### src/rtl/request_arb_unit.sv
// request_arb_unit: round-robin arbiter that forwards one channel's read or
// write request to a single memory port and holds it until mem_hit.
// Optional watchdog: define REQUEST_ARB_UNIT_TIMEOUT_EN to abort an access
// whose mem_hit never arrives. It then reports the abort on the sticky
// timeout_err flag.
module request_arb_unit #(
    parameter int NCH    = 2,
    parameter int ADDR_W = 32,
    parameter int TO_W   = 8
) (
    input  logic                  CLK,
    input  logic                  RST,
    input  logic [NCH-1:0]        req_ren,
    input  logic [NCH-1:0]        req_wen,
    input  logic [NCH*ADDR_W-1:0] req_addr,
    input  logic                  mem_hit,
    output logic                  mem_ren,
    output logic                  mem_wen,
    output logic [ADDR_W-1:0]     mem_addr,
    output logic [NCH-1:0]        grant,
    output logic [NCH-1:0]        done,
    output logic                  busy,
    output logic                  timeout_err
);

    localparam int PTR_W = (NCH > 1) ? $clog2(NCH) : 1;

    typedef enum logic {
        IDLE = 1'b0,
        BUSY = 1'b1
    } state_t;

    state_t              state;
    state_t              state_next;

    logic [PTR_W-1:0]    rr_ptr;
    logic [PTR_W-1:0]    gnt_idx;
    logic [ADDR_W-1:0]   addr_q;
    logic                wr_q;

    logic [ADDR_W-1:0]   ch_addr [NCH];
    logic                any_req;
    logic [PTR_W-1:0]    cand;
    logic                sel_found;
    logic [PTR_W-1:0]    sel_idx;
    logic [ADDR_W-1:0]   sel_addr;
    logic                sel_wr;

    logic [NCH-1:0]      gnt_oh;
    logic [PTR_W-1:0]    ptr_next;
    logic                to_fire;
    logic                fin;

    // Split the flat address bus into one word per channel.
    for (genvar g = 0; g < NCH; g++) begin : g_addr
        assign ch_addr[g] = req_addr[g*ADDR_W +: ADDR_W];
    end

    assign any_req  = |(req_ren | req_wen);
    assign gnt_oh   = NCH'(1) << gnt_idx;
    assign ptr_next = (gnt_idx == PTR_W'(NCH - 1)) ? '0 : gnt_idx + PTR_W'(1);
    // An access ends on mem_hit, or on a watchdog expiry when that is built in.
    assign fin      = (state == BUSY) && (mem_hit || to_fire);

    // Round-robin search: first requester at or above rr_ptr, wrapping modulo NCH.
    always_comb begin
        cand      = '0;
        sel_found = 1'b0;
        sel_idx   = '0;
        sel_addr  = '0;
        sel_wr    = 1'b0;
        for (int k = 0; k < NCH; k++) begin
            cand = PTR_W'((int'(rr_ptr) + k) % NCH);
            if (!sel_found && (req_ren[cand] || req_wen[cand])) begin
                sel_found = 1'b1;
                sel_idx   = cand;
                sel_addr  = ch_addr[cand];
                // A write wins when a channel raises both request lines.
                sel_wr    = req_wen[cand];
            end
        end
    end

    // State register.
    always_ff @(posedge CLK) begin
        if (RST) begin
            state <= IDLE;
        end else begin
            state <= state_next;
        end
    end

    // Next-state logic: IDLE lasts exactly one cycle between accesses.
    always_comb begin
        state_next = state;
        case (state)
            IDLE:    if (any_req) state_next = BUSY;
            BUSY:    if (fin)     state_next = IDLE;
            default: state_next = IDLE;
        endcase
    end

    // Output logic: memory side is driven only from latched values while BUSY.
    always_comb begin
        busy     = 1'b0;
        grant    = '0;
        mem_ren  = 1'b0;
        mem_wen  = 1'b0;
        mem_addr = '0;
        done     = '0;
        if (state == BUSY) begin
            busy     = 1'b1;
            grant    = gnt_oh;
            mem_ren  = !wr_q;
            mem_wen  = wr_q;
            mem_addr = addr_q;
            // A reset in the completing cycle aborts the access silently.
            if (fin && !RST) done = gnt_oh;
        end
    end

    // Latch the winner on IDLE->BUSY; advance the pointer past it on completion.
    always_ff @(posedge CLK) begin
        if (RST) begin
            rr_ptr  <= '0;
            gnt_idx <= '0;
            addr_q  <= '0;
            wr_q    <= 1'b0;
        end else if (state == IDLE) begin
            if (sel_found) begin
                gnt_idx <= sel_idx;
                addr_q  <= sel_addr;
                wr_q    <= sel_wr;
            end
        end else if (fin) begin
            rr_ptr <= ptr_next;
        end
    end

`ifdef REQUEST_ARB_UNIT_TIMEOUT_EN
    // The counter reads N-1 in the Nth BUSY cycle, so expiry is one short of all-ones.
    localparam logic [TO_W-1:0] TC_M1 = {{(TO_W-1){1'b1}}, 1'b0};

    logic [TO_W-1:0] to_cnt;
    logic            err_q;

    // mem_hit in the terminal cycle wins, so the watchdog only fires without it.
    assign to_fire     = (state == BUSY) && !mem_hit && (to_cnt == TC_M1);
    assign timeout_err = err_q;

    // Watchdog counter and sticky error flag.
    always_ff @(posedge CLK) begin
        if (RST) begin
            to_cnt <= '0;
            err_q  <= 1'b0;
        end else if (state == IDLE) begin
            to_cnt <= '0;
        end else if (!mem_hit) begin
            to_cnt <= to_cnt + TO_W'(1);
            if (to_fire) err_q <= 1'b1;
        end
    end
`else
    logic [TO_W-1:0] unused_to_w;

    assign unused_to_w = '0;
    assign to_fire     = 1'b0;
    assign timeout_err = 1'b0;
`endif

endmodule
### config.mk
export PLATFORM = ihp-sg13g2
export DESIGN_NAME = request_arb_unit
export DESIGN_NICKNAME = d
export VERILOG_FILES = /design/src/rtl/request_arb_unit.sv
export SDC_FILE = /design/constraint.sdc
export NUM_CORES = 1
export LEC_CHECK = 0
export BUFFER_PORTS_ARGS = -buffer_cell sg13g2_buf_2
export CORE_MARGIN = 20
export CORE_UTILIZATION = 30
export DETAILED_ROUTE_END_ITERATION = 8
export GPL_TIMING_DRIVEN = 0
export PLACE_DENSITY = 0.51
export SETUP_SLACK_MARGIN = 0.05
export SKIP_LAST_GASP = 1
export SLEW_MARGIN = 20
export SYNTH_ARGS = -nofsm -noshare
export SYNTH_HDL_FRONTEND = slang
export SYNTH_SLANG_ARGS = --single-unit
### constraint.sdc
create_clock -name CLK -period 1.1 [get_ports CLK]
set_input_delay 0.055 -clock CLK [delete_from_list [all_inputs] [get_ports CLK]]
set_output_delay 0.055 -clock CLK [all_outputs]
set_load 0.05 [all_outputs]
* Word-level counts from Yosys, hierarchy flattened
Index checks and enable logic that the tools add are counted.
** Storage, ports and cells
- Register bits after elaboration :: 36
- Input port bits :: 71
- Word-level logic and storage cells :: 60
** Cells by class
- Add/subtract/negate cells :: 2
- Order comparisons :: 4
- Shift-type cells :: 1
- Muxes and demuxes :: 33
- Bitwise logic cells :: 4
- Reductions and logical operators :: 11
** Operators with widths (number)
- 32-bit two-way mux :: 9
- 1-bit two-way mux :: 20
- 2-bit two-way mux :: 3
- 2-bit greater-or-equal comparator, second input constant :: 2
- 1-bit by 2-bit < comparator with 1-bit output, second input constant :: 2
- 1-bit inverter with 2-bit output :: 2
- 2-bit AND reduction :: 2
- 1-bit logical AND :: 3
- 1-bit logical NOT :: 3
- 1-bit adder, second input constant :: 2
- 1-bit logical OR :: 2
- 2-bit bitwise OR :: 1
- 1-bit one-hot mux with 2 select lines :: 1
- 2-bit OR reduction :: 1
- 1-bit by 1-bit left shift with 2-bit output, first input constant :: 1
- 1-bit inverter :: 1

* Logic depth before layout (Yosys ltp)
Gate-level depths: netlist (run 1).
- Depth after elaboration :: 8
- Gate-level depth with buffers :: 6

* Worst setup path after synthesis (run 1)
No wires, ideal clock.
- Path type :: reg-to-output
- Start point :: reg state
- End point :: out done[0]
- Arrival time :: 1122 ps
- Data required time :: 1045 ps
- Setup slack :: -77 ps
- Cell stages (with the launch flop) :: 4
- Cell sequence :: dfrbpq_1 -> buf_2 -> nand2_1 -> nor3_1
** On the way
- Cells in the longest elaborated chain, start to end :: 4
** RTL lines
- from (decl) :: line 33 : state_t state;
- from (signal assigned) :: line 89 : state <= state_next;
- 1-bit logical AND :: line 63 : assign fin = (state == BUSY) && (mem_hit || to_fire);
- 1-bit logical AND :: line 118 : if (fin && !RST) done = gnt_oh;
- 2-bit two-way mux :: line 118
- 2-bit two-way mux (*) :: line 111 : if (state == BUSY) begin
- to (decl) :: line 21 : output logic [NCH-1:0] done,
Mark *: on every way between the ends. The rest lies on a longest branch, timed or not.

* Worst setup path after layout (run 1)
- Start point :: reg rr_ptr
- End point :: reg addr_q[1]
** On the way
- Cells in the longest elaborated chain, start to end :: 8
** RTL lines
- from (decl) :: line 36 : logic [PTR_W-1:0] rr_ptr;
- from (signal assigned) :: line 136 : rr_ptr <= ptr_next;
- 1-bit two-way mux (not written as such) (2 in a row) :: line 74 : if (!sel_found && (req_ren[cand] || req_wen[cand])) begin
- 1-bit logical OR :: line 74
- 1-bit two-way mux :: line 74
- 1-bit logical NOT :: line 74
- 1-bit logical AND :: line 74
- 1-bit two-way mux :: line 74
- 2-bit AND reduction (no source line)
- to (signal assigned) :: line 132 : addr_q <= sel_addr;
- to (decl) :: line 38 : logic [ADDR_W-1:0] addr_q;
Parallel ways exist; a longest one is shown, timed or not. The select of a mux whose other input is x is not followed.
A chain may end at the register's enable or synchronous reset.

==> results of run 1 <==
==> where the power goes <==
part | internal (mW) | switching, mW
Combinational | 0.493 | 0.430
Sequential | 1.91 | 0.0440
Clock | 0.311 | 0.324
Total | 2.72 | 0.797
==> through the flow <==
stage,hold slack [ns],TNS (ns)
global placement,0.2221,0
global route,0.01651,0
finish,0.03353,0
CTS,0.01658,0
detailed placement,0.2226,-3.423
floorplan,0.1539,-0.1547
==> timing repair <==
item / 4_1_cts / 5_1_grt
hold endpoints to repair: 10 / 0
setup endpoints to repair: 62 / 56
setup buffers: 1 / 8
hold buffers: 10 / 0
gates resized for setup: 79 / 28
pin swaps: 4 / 24
==> layout make-up <==
| cell class | instances | area (um2) |
|---|---|---|
| clock inverter | 4 | 21.77 |
| buffer | 21 | 518.9 |
| multi-input combinational | 160 | 1742 |
| sequential | 36 | 1767 |
| timing repair buffer | 146 | 1994 |
| fill | 729 | 5989 |
| inverter | 6 | 38.10 |
| clock buffer | 9 | 130.6 |
| tie | 37 | 268.5 |
==> Yosys cell counts <==
cell type / count
sg13g2_tiehi: 1
sg13g2_a221oi_1: 23
sg13g2_inv_1: 5
sg13g2_buf_8: 7
sg13g2_buf_2: 1
sg13g2_and3_1: 1
sg13g2_and2_1: 35
sg13g2_buf_16: 2
sg13g2_nor2_2: 20
sg13g2_nand2_1: 22
sg13g2_or2_1: 1
sg13g2_a21o_1: 1
sg13g2_buf_4: 2
sg13g2_a21oi_1: 2
sg13g2_nor3_2: 19
sg13g2_nor3_1: 6
sg13g2_or2_2: 1
sg13g2_tielo: 1
sg13g2_buf_1: 9
sg13g2_or4_2: 1
sg13g2_nor2_1: 12
sg13g2_a22oi_1: 13
sg13g2_dfrbpq_1: 36
sg13g2_o21ai_1: 1
sg13g2_a21oi_2: 1
sg13g2_nand2_2: 1
sg13g2_inv_2: 1
==> how the worst max path moves through the flow <==
stage,to,cells past startpoint
5_1_grt,addr_q[23]$_SDFFE_PP0P_,7
2_1_floorplan,done[0],3
3_3_place_gp,addr_q[2]$_SDFFE_PP0P_,6
6_report,addr_q[1]$_SDFFE_PP0P_,7
3_5_place_dp,mem_addr[1],6
4_1_cts,mem_addr[1],6
==> state kept, by name, summed over array words and instances (netlist names) <==
register,flops
rr_ptr,1
wr_q,1
gnt_idx,1
state,1
addr_q,32
==> placed cells by master (no fill, tap or decap), drive strengths merged <==
master	count
buf	166
tiehi	36
dfrbpq	36
and2	35
nor2	32
nor3	25
a221oi	23
nand2	23
a22oi	13
dlygate4sd3	10
inv	10
a21oi	3
or2	2
o21ai	1
and3	1
or4	1
a21o	1
tielo	1
==> cells by family after synthesis <==
group	count (synthesis)
AO/OA/AOI/OAI	41
AND/OR/NAND/NOR	119
flip-flops	36
buffers and inverters	27
other	2
==> routing by layer <==
| metal | share of wire | routed length [um] |
|---|---|---|
| Metal2 | 0.58 | 6419 |
| Metal3 | 0.42 | 4642 |
| Metal4 | 0.00090 | 10 |
| Metal5 | 0 | 0 |
==> worst max-delay path, stage by stage, from the launching register on <==
cell,delay [ns]
sg13g2_dfrbpq_2,0.21
sg13g2_o21ai_1,0.08
sg13g2_and2_1,0.11
sg13g2_buf_8,0.09
sg13g2_buf_16,0.07
sg13g2_buf_16,0.07
sg13g2_a221oi_1,0.20
sg13g2_nor3_2,0.06
==> PnR_summary.wiki, run 1 <==
{| class="wikitable"
! Metric !! Value
|-
| Clock buffer count from CTS || 9
|-
| HP Class || primary input to register
|-
| Worst slack after detailed placement || -0.1131 ns
|-
| Hold Path Origin || req_addr[7]
|-
| Warning count from the yosys run || 1
|-
| Die span in y || 154.1 um
|-
| CTS tree || done
|-
| Netlist area before placement || 3908 um2
|-
| Pwr Density || roughly 540 nW/um2
|-
| Internal reg-to-reg setup slack || 0.09 ns
|-
| Via count normalized by instance count || about 4.9
|-
| CTS sink cnt || 36
|-
| Final Cycle Share || 0.9224
|-
| Routed wire length per instance || about 26 um
|-
| Arr. time, crit path || ~1.1 ns
|-
| Power, Total || between 3 and 4 mW
|-
| Net count of the finished layout || about 490
|-
| Clock period minus final worst setup slack || 1.015 ns
|-
| Tap cells || 0
|-
| Source-to-sink clock delay at the later pin of the worst-skew pair || between 0.2 and 0.25 ns
|-
| Dominant cell type by area after synthesis || sg13g2_dfrbpq_1
|-
| Synthesized-area fraction occupied by ao, oa, aoi and oai cells || 0.1355
|-
| Global placer's final weighted congestion || ~0.53
|-
| Core region area || ~12,000 um2
|-
| Worst Tran Pin Value || roughly 0.25 ns
|-
| Width of the die || approximately 150 um
|-
| Metal2 demand-to-capacity share in global routing || 0.1659
|-
| Max-cap violations || 0
|-
| Mapped Cells || roughly 230
|-
| Total congestion overflow || 0
|-
| Max-slew violation total from the final report || 0
|-
| Type of origin of the critical path || register
|-
| Flip-flop and latch count after synthesis || 36
|-
| Final clock skew || ~0.0045 ns
|-
| Area growth from synthesis to layout || 65.83%
|-
| Number of max-fanout violations in the final report || 0
|-
| Pin count of the biggest net entering global routing || 9
|-
| Setup repair after global routing missed its margin || true
|-
| Post-Layout Cell Count || ~420
|-
| Static leakage power || approximately 430 nW
|-
| Inserted Diodes || 0
|-
| Required time worst endpoint || 1.20 ns
|-
| Routed wire length || ~11 mm
|-
| Starting density of the core || 0.3134
|-
| Worst vdd ir || 5922 uV
|-
| Final setup violating endpoints || 0
|-
| Post-Synthesis Mean Instance Area || approximately 17 um2
|-
| Share of the synthesized area in the top cell type || 0.4513
|-
| Endpoints failing hold || 0
|-
| Violation count after the first detailed-routing iteration || between 70 and 80
|-
| H-tree Lvls || 3
|-
| Sequential share of the synthesized area || 0.4513
|-
| # IOs || about 110
|-
| Metal4 Resource Use GR || 0
|-
| Synth top area cells || sg13g2_dfrbpq_1 45%, sg13g2_a221oi_1 8.5%, sg13g2_and2_1 8.1%
|-
| Via count of the first global-routing pass || ~2,300
|-
| Clock-pin slew on the worst setup and hold paths || 0.04 ns
|-
| Buffers from clock root to sink, at most || 2
|-
| Fin util || 0.5197
|-
| Post-route design area || 6481 um2
|-
| Routed Antenna Nets || 0
|-
| Worst Path Max Fanout || 8
|-
| Capturing element type of the critical path || register
|-
| Largest family of logic cells by synthesized area || simple AND/OR/NAND/NOR gates
|-
| Fraction of layout cells with a size suffix above 1 || 0.4726
|-
| Most used routing layer || Metal2
|-
| Area enclosed by the die boundary || around 24,000 um2
|-
| Port Buffers || ~110
|-
| F_max || 985.6 MHz
|-
| Basic-gate share of the synthesized area counting and, or, nand and nor cells || 0.3088
|-
| Final Worst Setup Slack || approximately 0.085 ns
|-
| Via Count || 2,069
|-
| Xor/xnor share of the synthesized area || 0
|-
| Worst hold path stage count || 3
|-
| Hpwl dp || about 8.9 mm
|-
| Remaining max-slew budget at the tightest pin || 0.9020
|-
| Multiplexer fraction of the synthesized cell area || 0
|-
| Type of the setup path with the least slack || register to register
|-
| Count of unique library cells instantiated by Yosys || 27
|-
| Antenna violations before repair || 0
|-
| Aggregate global-route resource usage || 0.06348
|-
| Depth of the worst register-to-register path || 7
|-
| Origin of the critical flop-to-flop path || rr_ptr$_SDFFE_PP0P_
|-
| Worst reg2reg endpoint || addr_q[1]$_SDFFE_PP0P_
|-
| Area after DPL || between 5000 and 6000 um2
|-
| GR Util Metal3 || 0.09647
|-
| Crit path launch || rr_ptr$_SDFFE_PP0P_
|-
| End point of the most critical hold path || addr_q[7]$_SDFFE_PP0P_
|-
| Clock root buffer || sg13g2_buf_4
|-
| DRC violation count after routing || 0
|-
| First-pass iteration count of the detailed router || 4
|-
| Number of cells after detailed placement || 387
|-
| Status || complete, no violations
|-
| Core Rows || 29
|-
| First-pass GRT wire length || roughly 16 mm
|}
Note: power is estimated with default switching activity, not from simulation.
==> run 2: changes to the inputs <==
CORE_UTILIZATION = 33   (was 30)
PLACE_DENSITY = 0.58   (was 0.51)
clock period = 0.9 ns   (was 1.1 ns; I/O delays follow)
==> run 2 against run 1 <==
Effect of this change: the run now ends with setup timing unresolved; via count increased by 3.5%; non-clock buffer count increased by 10; critical path depth decreased by 1; clock skew increased by 0.0013 ns; flip-flop and latch count unchanged; clock-buffer cell count increased by 3; clock power increased by 33%.
==> PnR_summary.wiki, run 2 (synthesized netlist as in run 1, its figures left out) <==
{| class="wikitable"
! Metric !! Value
|-
| Total congestion overflow || 0 (unchanged)
|-
| Max-cap violations || 0 (unchanged)
|-
| Number of max-fanout violations in the final report || 0 (unchanged)
|-
| Depth of the worst register-to-register path || 7 (unchanged)
|-
| Top register by number of flip-flops || addr_q
|-
| Type of the setup path with the least slack || register to output port
|-
| Final clock skew || 0.005755 ns (+0.001284 ns)
|-
| Net count of the finished layout || 498 (+2.0%)
|-
| Width of the die || 148.8 um (-3.4%)
|-
| Most frequent cells in the layout || 80 x sg13g2_buf_2, 53 x sg13g2_buf_8, 36 x sg13g2_tiehi
|-
| Pwr Density || 639.6 nW/um2 (+18%)
|-
| Global placer's final weighted congestion || 0.5429 (+1.8%)
|-
| Source-to-sink clock delay at the later pin of the worst-skew pair || 0.22 ns (about the same)
|-
| Die span in y || 148.8 um (-3.4%)
|-
| Starting density of the core || 0.3404 (+0.02699)
|-
| Port Buffers || 109 (unchanged)
|-
| Arr. time, crit path || 0.92 ns (-0.20 ns)
|-
| DRC violation count after routing || 0 (unchanged)
|-
| Area growth from synthesis to layout || 80.59%
|-
| Via count of the first global-routing pass || 2,278 (-0.52%)
|-
| Worst slack after detailed placement || -0.2779 ns (-0.1648 ns)
|-
| Aggregate global-route resource usage || 0.07045 (+0.006971)
|-
| Clock buffer count from CTS || 9 (unchanged)
|-
| F_max || between 1000 and 1500 MHz
|-
| First-pass iteration count of the detailed router || 4 (unchanged)
|-
| Core Rows || 28 (-3.4%)
|-
| Violations in the final reports || setup timing
|-
| Via Count || 2,142 (+3.5%)
|-
| Endpoints failing hold || 0 (unchanged)
|-
| Via count normalized by instance count || 4.958 (+0.41%)
|-
| Remaining max-slew budget at the tightest pin || 0.8902 (-0.01186)
|-
| Static leakage power || 354.5 nW (-18%)
|-
| Core region area || 11,480 um2 (-7.9%)
|-
| Crit path launch || state$_SDFF_PP0_
|-
| Sum Neg Setup Slack || -2.456 ns (-2.456 ns)
|-
| Most frequent standard cell in the layout excluding fill and tap cells || sg13g2_buf_2
|-
| Buffers from clock root to sink, at most || 2 (unchanged)
|-
| Max-slew violation total from the final report || 0 (unchanged)
|-
| Setup repair after global routing missed its margin || true
|-
| Critical Path Sink || mem_addr[3]
|-
| Origin of the critical flop-to-flop path || rr_ptr$_SDFFE_PP0P_
|-
| HP Class || primary input to register
|-
| Inserted Diodes || 0 (unchanged)
|-
| CTS sink cnt || 36 (unchanged)
|-
| Routed wire length || 11.31 mm (+2.1%)
|-
| Power, Total || 4.514 mW (+28%)
|-
| Number of cells after detailed placement || 387 (unchanged)
|-
| Clock-pin slew on the worst setup and hold paths || 0.04 ns (about the same)
|-
| Hpwl dp || 8.681 mm (-2.3%)
|-
| Area enclosed by the die boundary || 22,150 um2 (-6.8%)
|-
| Final setup violating endpoints || 59 (+59)
|-
| Worst vdd ir || 5847 uV (-1.3%)
|-
| Tap cells || 0 (unchanged)
|-
| Fraction of layout cells with a size suffix above 1 || 0.5278 (+0.05522)
|-
| Internal reg-to-reg setup slack || -0.06 ns (-0.15 ns)
|-
| Pin count of the biggest net entering global routing || 9 (unchanged)
|-
| Routed Antenna Nets || 0 (unchanged)
|-
| Flip-flop count of the largest register, all copies and words added || 32 (unchanged)
|-
| Post-Layout Cell Count || 432 (+3.1%)
|-
| Worst Path Max Fanout || 8 (unchanged)
|-
| Final Worst Setup Slack || -0.06578 ns (-0.1511 ns)
|-
| Clock root buffer || sg13g2_buf_4
|-
| Status || complete, but fails checks
|-
| Worst Tran Pin Value || 0.2754 ns (+0.02974 ns)
|-
| Final Cycle Share || 1.073
|-
| CTS tree || done
|-
| First-pass GRT wire length || 16.77 mm (+2.1%)
|-
| Routed wire length per instance || 26.17 um (-0.96%)
|-
| Type of origin of the critical path || register
|-
| # IOs || 111 (unchanged)
|-
| H-tree Lvls || 3 (unchanged)
|-
| Antenna violations before repair || 0 (unchanged)
|-
| Worst reg2reg endpoint || addr_q[1]$_SDFFE_PP0P_
|-
| Violation count after the first detailed-routing iteration || 72 (unchanged)
|-
| Required time worst endpoint || 0.85 ns (-0.35 ns)
|-
| Capturing element type of the critical path || output port
|-
| Clock period minus final worst setup slack || 0.9658 ns
|}
run 2: layout make-up:
class | count | area, um2
plain buffers | 21 | 537.1
clock buffers | 12 | 152.4
clock inverters | 4 | 21.77
fillers | 608 | 4424
inverters | 6 | 47.17
multi-input cells | 160 | 1807
flip-flops and latches | 36 | 1767
tie cells | 37 | 268.5
repair buffers | 156 | 2457
run 2: stage by stage:
stage | util | hold WS (ns) | instance area [um2]
floorplan | - | 0.1439 | 4209
detailed placement | 0.4641 | 0.2120 | 5329
finish | 0.6147 | 0.02060 | 7058
CTS | 0.5841 | 0.006982 | 6706
global route | 0.6147 | 0.003105 | 7058
global placement | 0.4528 | 0.2109 | 5198
run 2: how the worst min path moves through the flow:
stage / start / end / slack (ns) / cells after the start
3_5_place_dp: req_addr[41] / addr_q[9]$_SDFFE_PP0P_ / 0.21 / 3
5_1_grt: req_addr[7] / addr_q[7]$_SDFFE_PP0P_ / 0.003 / 3
4_1_cts: req_addr[9] / addr_q[9]$_SDFFE_PP0P_ / 0.007 / 3
2_1_floorplan: req_addr[42] / addr_q[10]$_SDFFE_PP0P_ / 0.14 / 2
6_report: req_addr[9] / addr_q[9]$_SDFFE_PP0P_ / 0.02 / 3
3_3_place_gp: req_addr[42] / addr_q[10]$_SDFFE_PP0P_ / 0.21 / 3
run 2: per-layer routing:
metal	part of all wire	GRT usage	routed length (um)	vias up
Metal5	0	0	0	-
Metal4	0.011	0	123	0
Metal3	0.40	0.1026	4548	14
Metal2	0.59	0.1903	6634	942
Metal1	-	-	-	1186
run 2: worst max-delay path, stage by stage (launching register included):
cell and delay [ns]:
sg13g2_dfrbpq_2 0.21, sg13g2_buf_8 0.08, sg13g2_buf_16 0.08, sg13g2_buf_16 0.07, sg13g2_buf_16 0.07, sg13g2_and2_2 0.11, sg13g2_buf_8 0.09
run 2: power by group:
part           total, mW  switching (mW)  internal, mW
Sequential          2.39          0.0540          2.34
Clock              0.842           0.423         0.418
Combinational       1.28           0.557         0.726
Total               4.51            1.03          3.48
run 2: what timing repair did:
item                       CTS  global route
setup endpoints to repair   66            72
hold buffers                10             0
pin swaps                   30            40
gates resized for setup    137            36
gates cloned                 0             0
hold endpoints to repair    10             0
setup buffers               11             8
==> run 3: changes to the inputs <==
CTS_BUF_LIST = sg13g2_buf_8   (was not set)
==> run 3 against run 2 <==
Effect of this change: the flow still finishes with violations (setup timing); final cell count is 2.5% lower; total power rose by 7.9%; design area fell by 2.4%; non-clock buffer count decreased by 11; clock-buffer cell count fell by 3; maximum frequency is 2.2% higher; largest power group unchanged; wire length down 2.7%; sequential share of layout area up 0.62 points; first-iteration DRC count shrank 19%; flip-flop and latch count is the same; hold slack improved by 0.016 ns; sequential power is essentially flat.
==> PnR_summary.wiki, run 3 (synthesized netlist as in run 1, its figures left out) <==
{| class="wikitable"
! Metric !! Value
|-
| DRC violation count after routing || 0 (unchanged)
|-
| Status || complete, but fails checks
|-
| Core Rows || 28 (unchanged)
|-
| Hpwl dp || 8.681 mm (unchanged)
|-
| Routed wire length || 11.00 mm (-2.7%)
|-
| Top register by number of flip-flops || addr_q
|-
| Clock root buffer || sg13g2_buf_8
|-
| Post-route worst hold slack || 0.03671 ns (+0.01611 ns)
|-
| Port Buffers || 109 (unchanged)
|-
| Stages on worst setup path || 7 (+1)
|-
| Routed wire length per instance || 26.13 um (-0.16%)
|-
| Critical Path Sink || addr_q[1]$_SDFFE_PP0P_
|-
| Fin util || 0.5999 (-0.01485)
|-
| Final Worst Setup Slack || -0.04483 ns (+0.02095 ns)
|-
| Required time worst endpoint || 0.95 ns (+0.10 ns)
|-
| Worst-path cell chain || o21ai_1 > and2_1 > buf_8 > buf_16 > buf_16 > a221oi_1 > nor3_2
|-
| Inserted Diodes || 0 (unchanged)
|-
| Number of cells after detailed placement || 387 (unchanged)
|-
| Bufs and invs on worst path || 3 (-2)
|-
| Final setup violating endpoints || 50 (-15%)
|-
| First-pass iteration count of the detailed router || 4 (unchanged)
|-
| Final clock skew || 0.002873 ns (-0.002882 ns)
|-
| Fraction of layout cells with a size suffix above 1 || 0.5131 (-0.01471)
|-
| Highest cell delay on the worst timing path || 0.19 ns (-0.02 ns)
|-
| Violation count after the first detailed-routing iteration || 58 (-19%)
|-
| Internal reg-to-reg setup slack || -0.04 ns (+0.02 ns)
|-
| Area after DPL || 5329 um2 (unchanged)
|-
| Depth of the worst register-to-register path || 7 (unchanged)
|-
| Remaining max-slew budget at the tightest pin || 0.9231 (+0.03294)
|-
| Max-slew violation total from the final report || 0 (unchanged)
|-
| Buffers from clock root to sink, at most || 2 (unchanged)
|-
| Starting density of the core || 0.3404 (unchanged)
|-
| Aggregate global-route resource usage || 0.06908 (-0.001375)
|-
| Flip-flop count of the largest register, all copies and words added || 32 (unchanged)
|-
| Violations in the final reports || setup timing
|-
| Pin count of the biggest net entering global routing || 9 (unchanged)
|-
| Tap cells || 0 (unchanged)
|-
| Net count of the finished layout || 487 (-2.2%)
|-
| Routed Antenna Nets || 0 (unchanged)
|-
| CTS tree || done
|-
| Via Count || 2,097 (-2.1%)
|-
| # IOs || 111 (unchanged)
|-
| HP Class || primary input to register
|-
| Area growth from synthesis to layout || 76.23%
|-
| Worst Tran Pin Value || 0.1928 ns (-0.08260 ns)
|-
| Clock period minus final worst setup slack || 0.9448 ns (-0.02095 ns)
|-
| Max-cap violations || 0 (unchanged)
|-
| Type of the setup path with the least slack || register to register
|-
| Die span in y || 148.8 um (unchanged)
|-
| Source-to-sink clock delay at the later pin of the worst-skew pair || 0.17 ns (-0.05 ns)
|-
| Clock buffer count from CTS || 9 (unchanged)
|-
| Most frequent standard cell in the layout excluding fill and tap cells || sg13g2_buf_2
|-
| Via count normalized by instance count || 4.981 (+0.46%)
|-
| Area enclosed by the die boundary || 22,150 um2 (unchanged)
|-
| Cell seen most often among critical-path stages || sg13g2_buf_16
|-
| Most frequent cells in the layout || 79 x sg13g2_buf_2, 62 x sg13g2_buf_8, 36 x sg13g2_tiehi
|-
| Core region area || 11,480 um2 (unchanged)
|-
| Setup repair after global routing missed its margin || true
|-
| Post-route design area || 6887 um2 (-2.4%)
|-
| Post-Layout Cell Count || 421 (-2.5%)
|-
| Via count of the first global-routing pass || 2,261 (-0.75%)
|-
| Capturing element type of the critical path || register
|-
| Library cell contributing the largest single delay on the critical path || sg13g2_dfrbpq_2
|-
| Number of max-fanout violations in the final report || 0 (unchanged)
|-
| Origin of the critical flop-to-flop path || rr_ptr$_SDFFE_PP0P_
|-
| Static leakage power || 359.9 nW (+1.5%)
|-
| Clock-pin slew on the worst setup and hold paths || 0.03 ns (about the same)
|-
| Worst vdd ir || 7275 uV (+24%)
|-
| Width of the die || 148.8 um (unchanged)
|-
| Pwr Density || 707.0 nW/um2 (+11%)
|-
| First-pass GRT wire length || 16.45 mm (-1.9%)
|-
| Cell type group with the largest total delay on the critical path || compound AO/OA/AOI/OAI gates
|-
| Hold-fix buffers, CTS || 0 (-10)
|-
| Worst reg2reg endpoint || addr_q[1]$_SDFFE_PP0P_
|-
| Antenna violations before repair || 0 (unchanged)
|-
| Type of origin of the critical path || register
|-
| Crit path launch || rr_ptr$_SDFFE_PP0P_
|-
| # fillers || 633 (+4.1%)
|-
| Worst Path Max Fanout || 8 (unchanged)
|-
| Global placer's final weighted congestion || 0.5429 (unchanged)
|-
| Final Cycle Share || 1.050 (-0.02327)
|-
| Total congestion overflow || 0 (unchanged)
|-
| Arr. time, crit path || 0.99 ns (+0.07 ns)
|-
| F_max || 1058 MHz (+2.2%)
|-
| Endpoints failing hold || 0 (unchanged)
|-
| CTS sink cnt || 36 (unchanged)
|-
| H-tree Lvls || 3 (unchanged)
|}
## run 3: changes by cell type in the layout (fill, tap and decap cells not counted), moves of 2 or more
cell                  previous run  this run
sg13g2_buf_4                    14         6
sg13g2_nand2_1                  10        21
sg13g2_buf_1                    17        14
sg13g2_nor2_1                   10         8
sg13g2_dlygate4sd3_1            10         0
sg13g2_buf_8                    53        62
sg13g2_nor2_2                   22        24
sg13g2_nand2_2                  13         2
sg13g2_inv_1                     8        12
## run 3: metal layers
| metal | track usage | up-vias | routed length, um |
|---|---|---|---|
| Metal5 | 0 | - | 0 |
| Metal4 | 0 | 0 | 42 |
| Metal3 | 0.1019 | 10 | 4455 |
| Metal2 | 0.1848 | 922 | 6503 |
| Metal1 | - | 1165 | - |
## run 3: what timing repair did
item / 4_1_cts / 5_1_grt
setup buffers: 15 / 3
pin swaps: 33 / 28
endpoints found under the setup margin: 66 / 74
gates resized for setup: 137 / 21
gates cloned: 0 / 0
## run 3: worst register-to-register path: stages (launching register included)
cell and delay (ns):
sg13g2_dfrbpq_2 0.19, sg13g2_o21ai_1 0.06, sg13g2_and2_1 0.09, sg13g2_buf_8 0.08, sg13g2_buf_16 0.07, sg13g2_buf_16 0.07, sg13g2_a221oi_1 0.19, sg13g2_nor3_2 0.06
## run 3: worst min path at each step
| stage | from | end | slack, ns | depth (start not counted) |
|---|---|---|---|---|
| global route | req_addr[43] | addr_q[11]$_SDFFE_PP0P_ | 0.04 | 3 |
| CTS | req_addr[41] | addr_q[9]$_SDFFE_PP0P_ | 0.03 | 3 |
| floorplan | req_addr[42] | addr_q[10]$_SDFFE_PP0P_ | 0.14 | 2 |
| finish | req_addr[41] | addr_q[9]$_SDFFE_PP0P_ | 0.04 | 3 |
| detailed placement | req_addr[41] | addr_q[9]$_SDFFE_PP0P_ | 0.21 | 3 |
| global placement | req_addr[42] | addr_q[10]$_SDFFE_PP0P_ | 0.21 | 3 |
## run 3: final cells by class
cell class              count  area (um2)  area share
clock inverters             7       38.10    0.005532
clock buffers               9       212.3     0.03082
flip-flops and latches     36        1767      0.2566
inverters                   6       38.10    0.005532
repair buffers            145        2252      0.3269
multi-input cells         160        1773      0.2574
plain buffers              21       538.9     0.07824
tie cells                  37       268.5     0.03899
## run 3: stage by stage
stage	setup slack, ns	setup TNS [ns]	total power [mW]
floorplan	0.05211	0	2.973
global placement	-0.09257	-1.685	3.238
detailed placement	-0.2779	-13.05	3.275
CTS	-0.06858	-2.227	4.869
global route	-0.1155	-4.704	5.055
finish	-0.04483	-1.103	4.869
## run 3: where the power goes
part	internal (mW)	switching [mW]	total, mW
Clock	0.757	0.485	1.24
Combinational	0.685	0.542	1.23
Sequential	2.34	0.0548	2.40
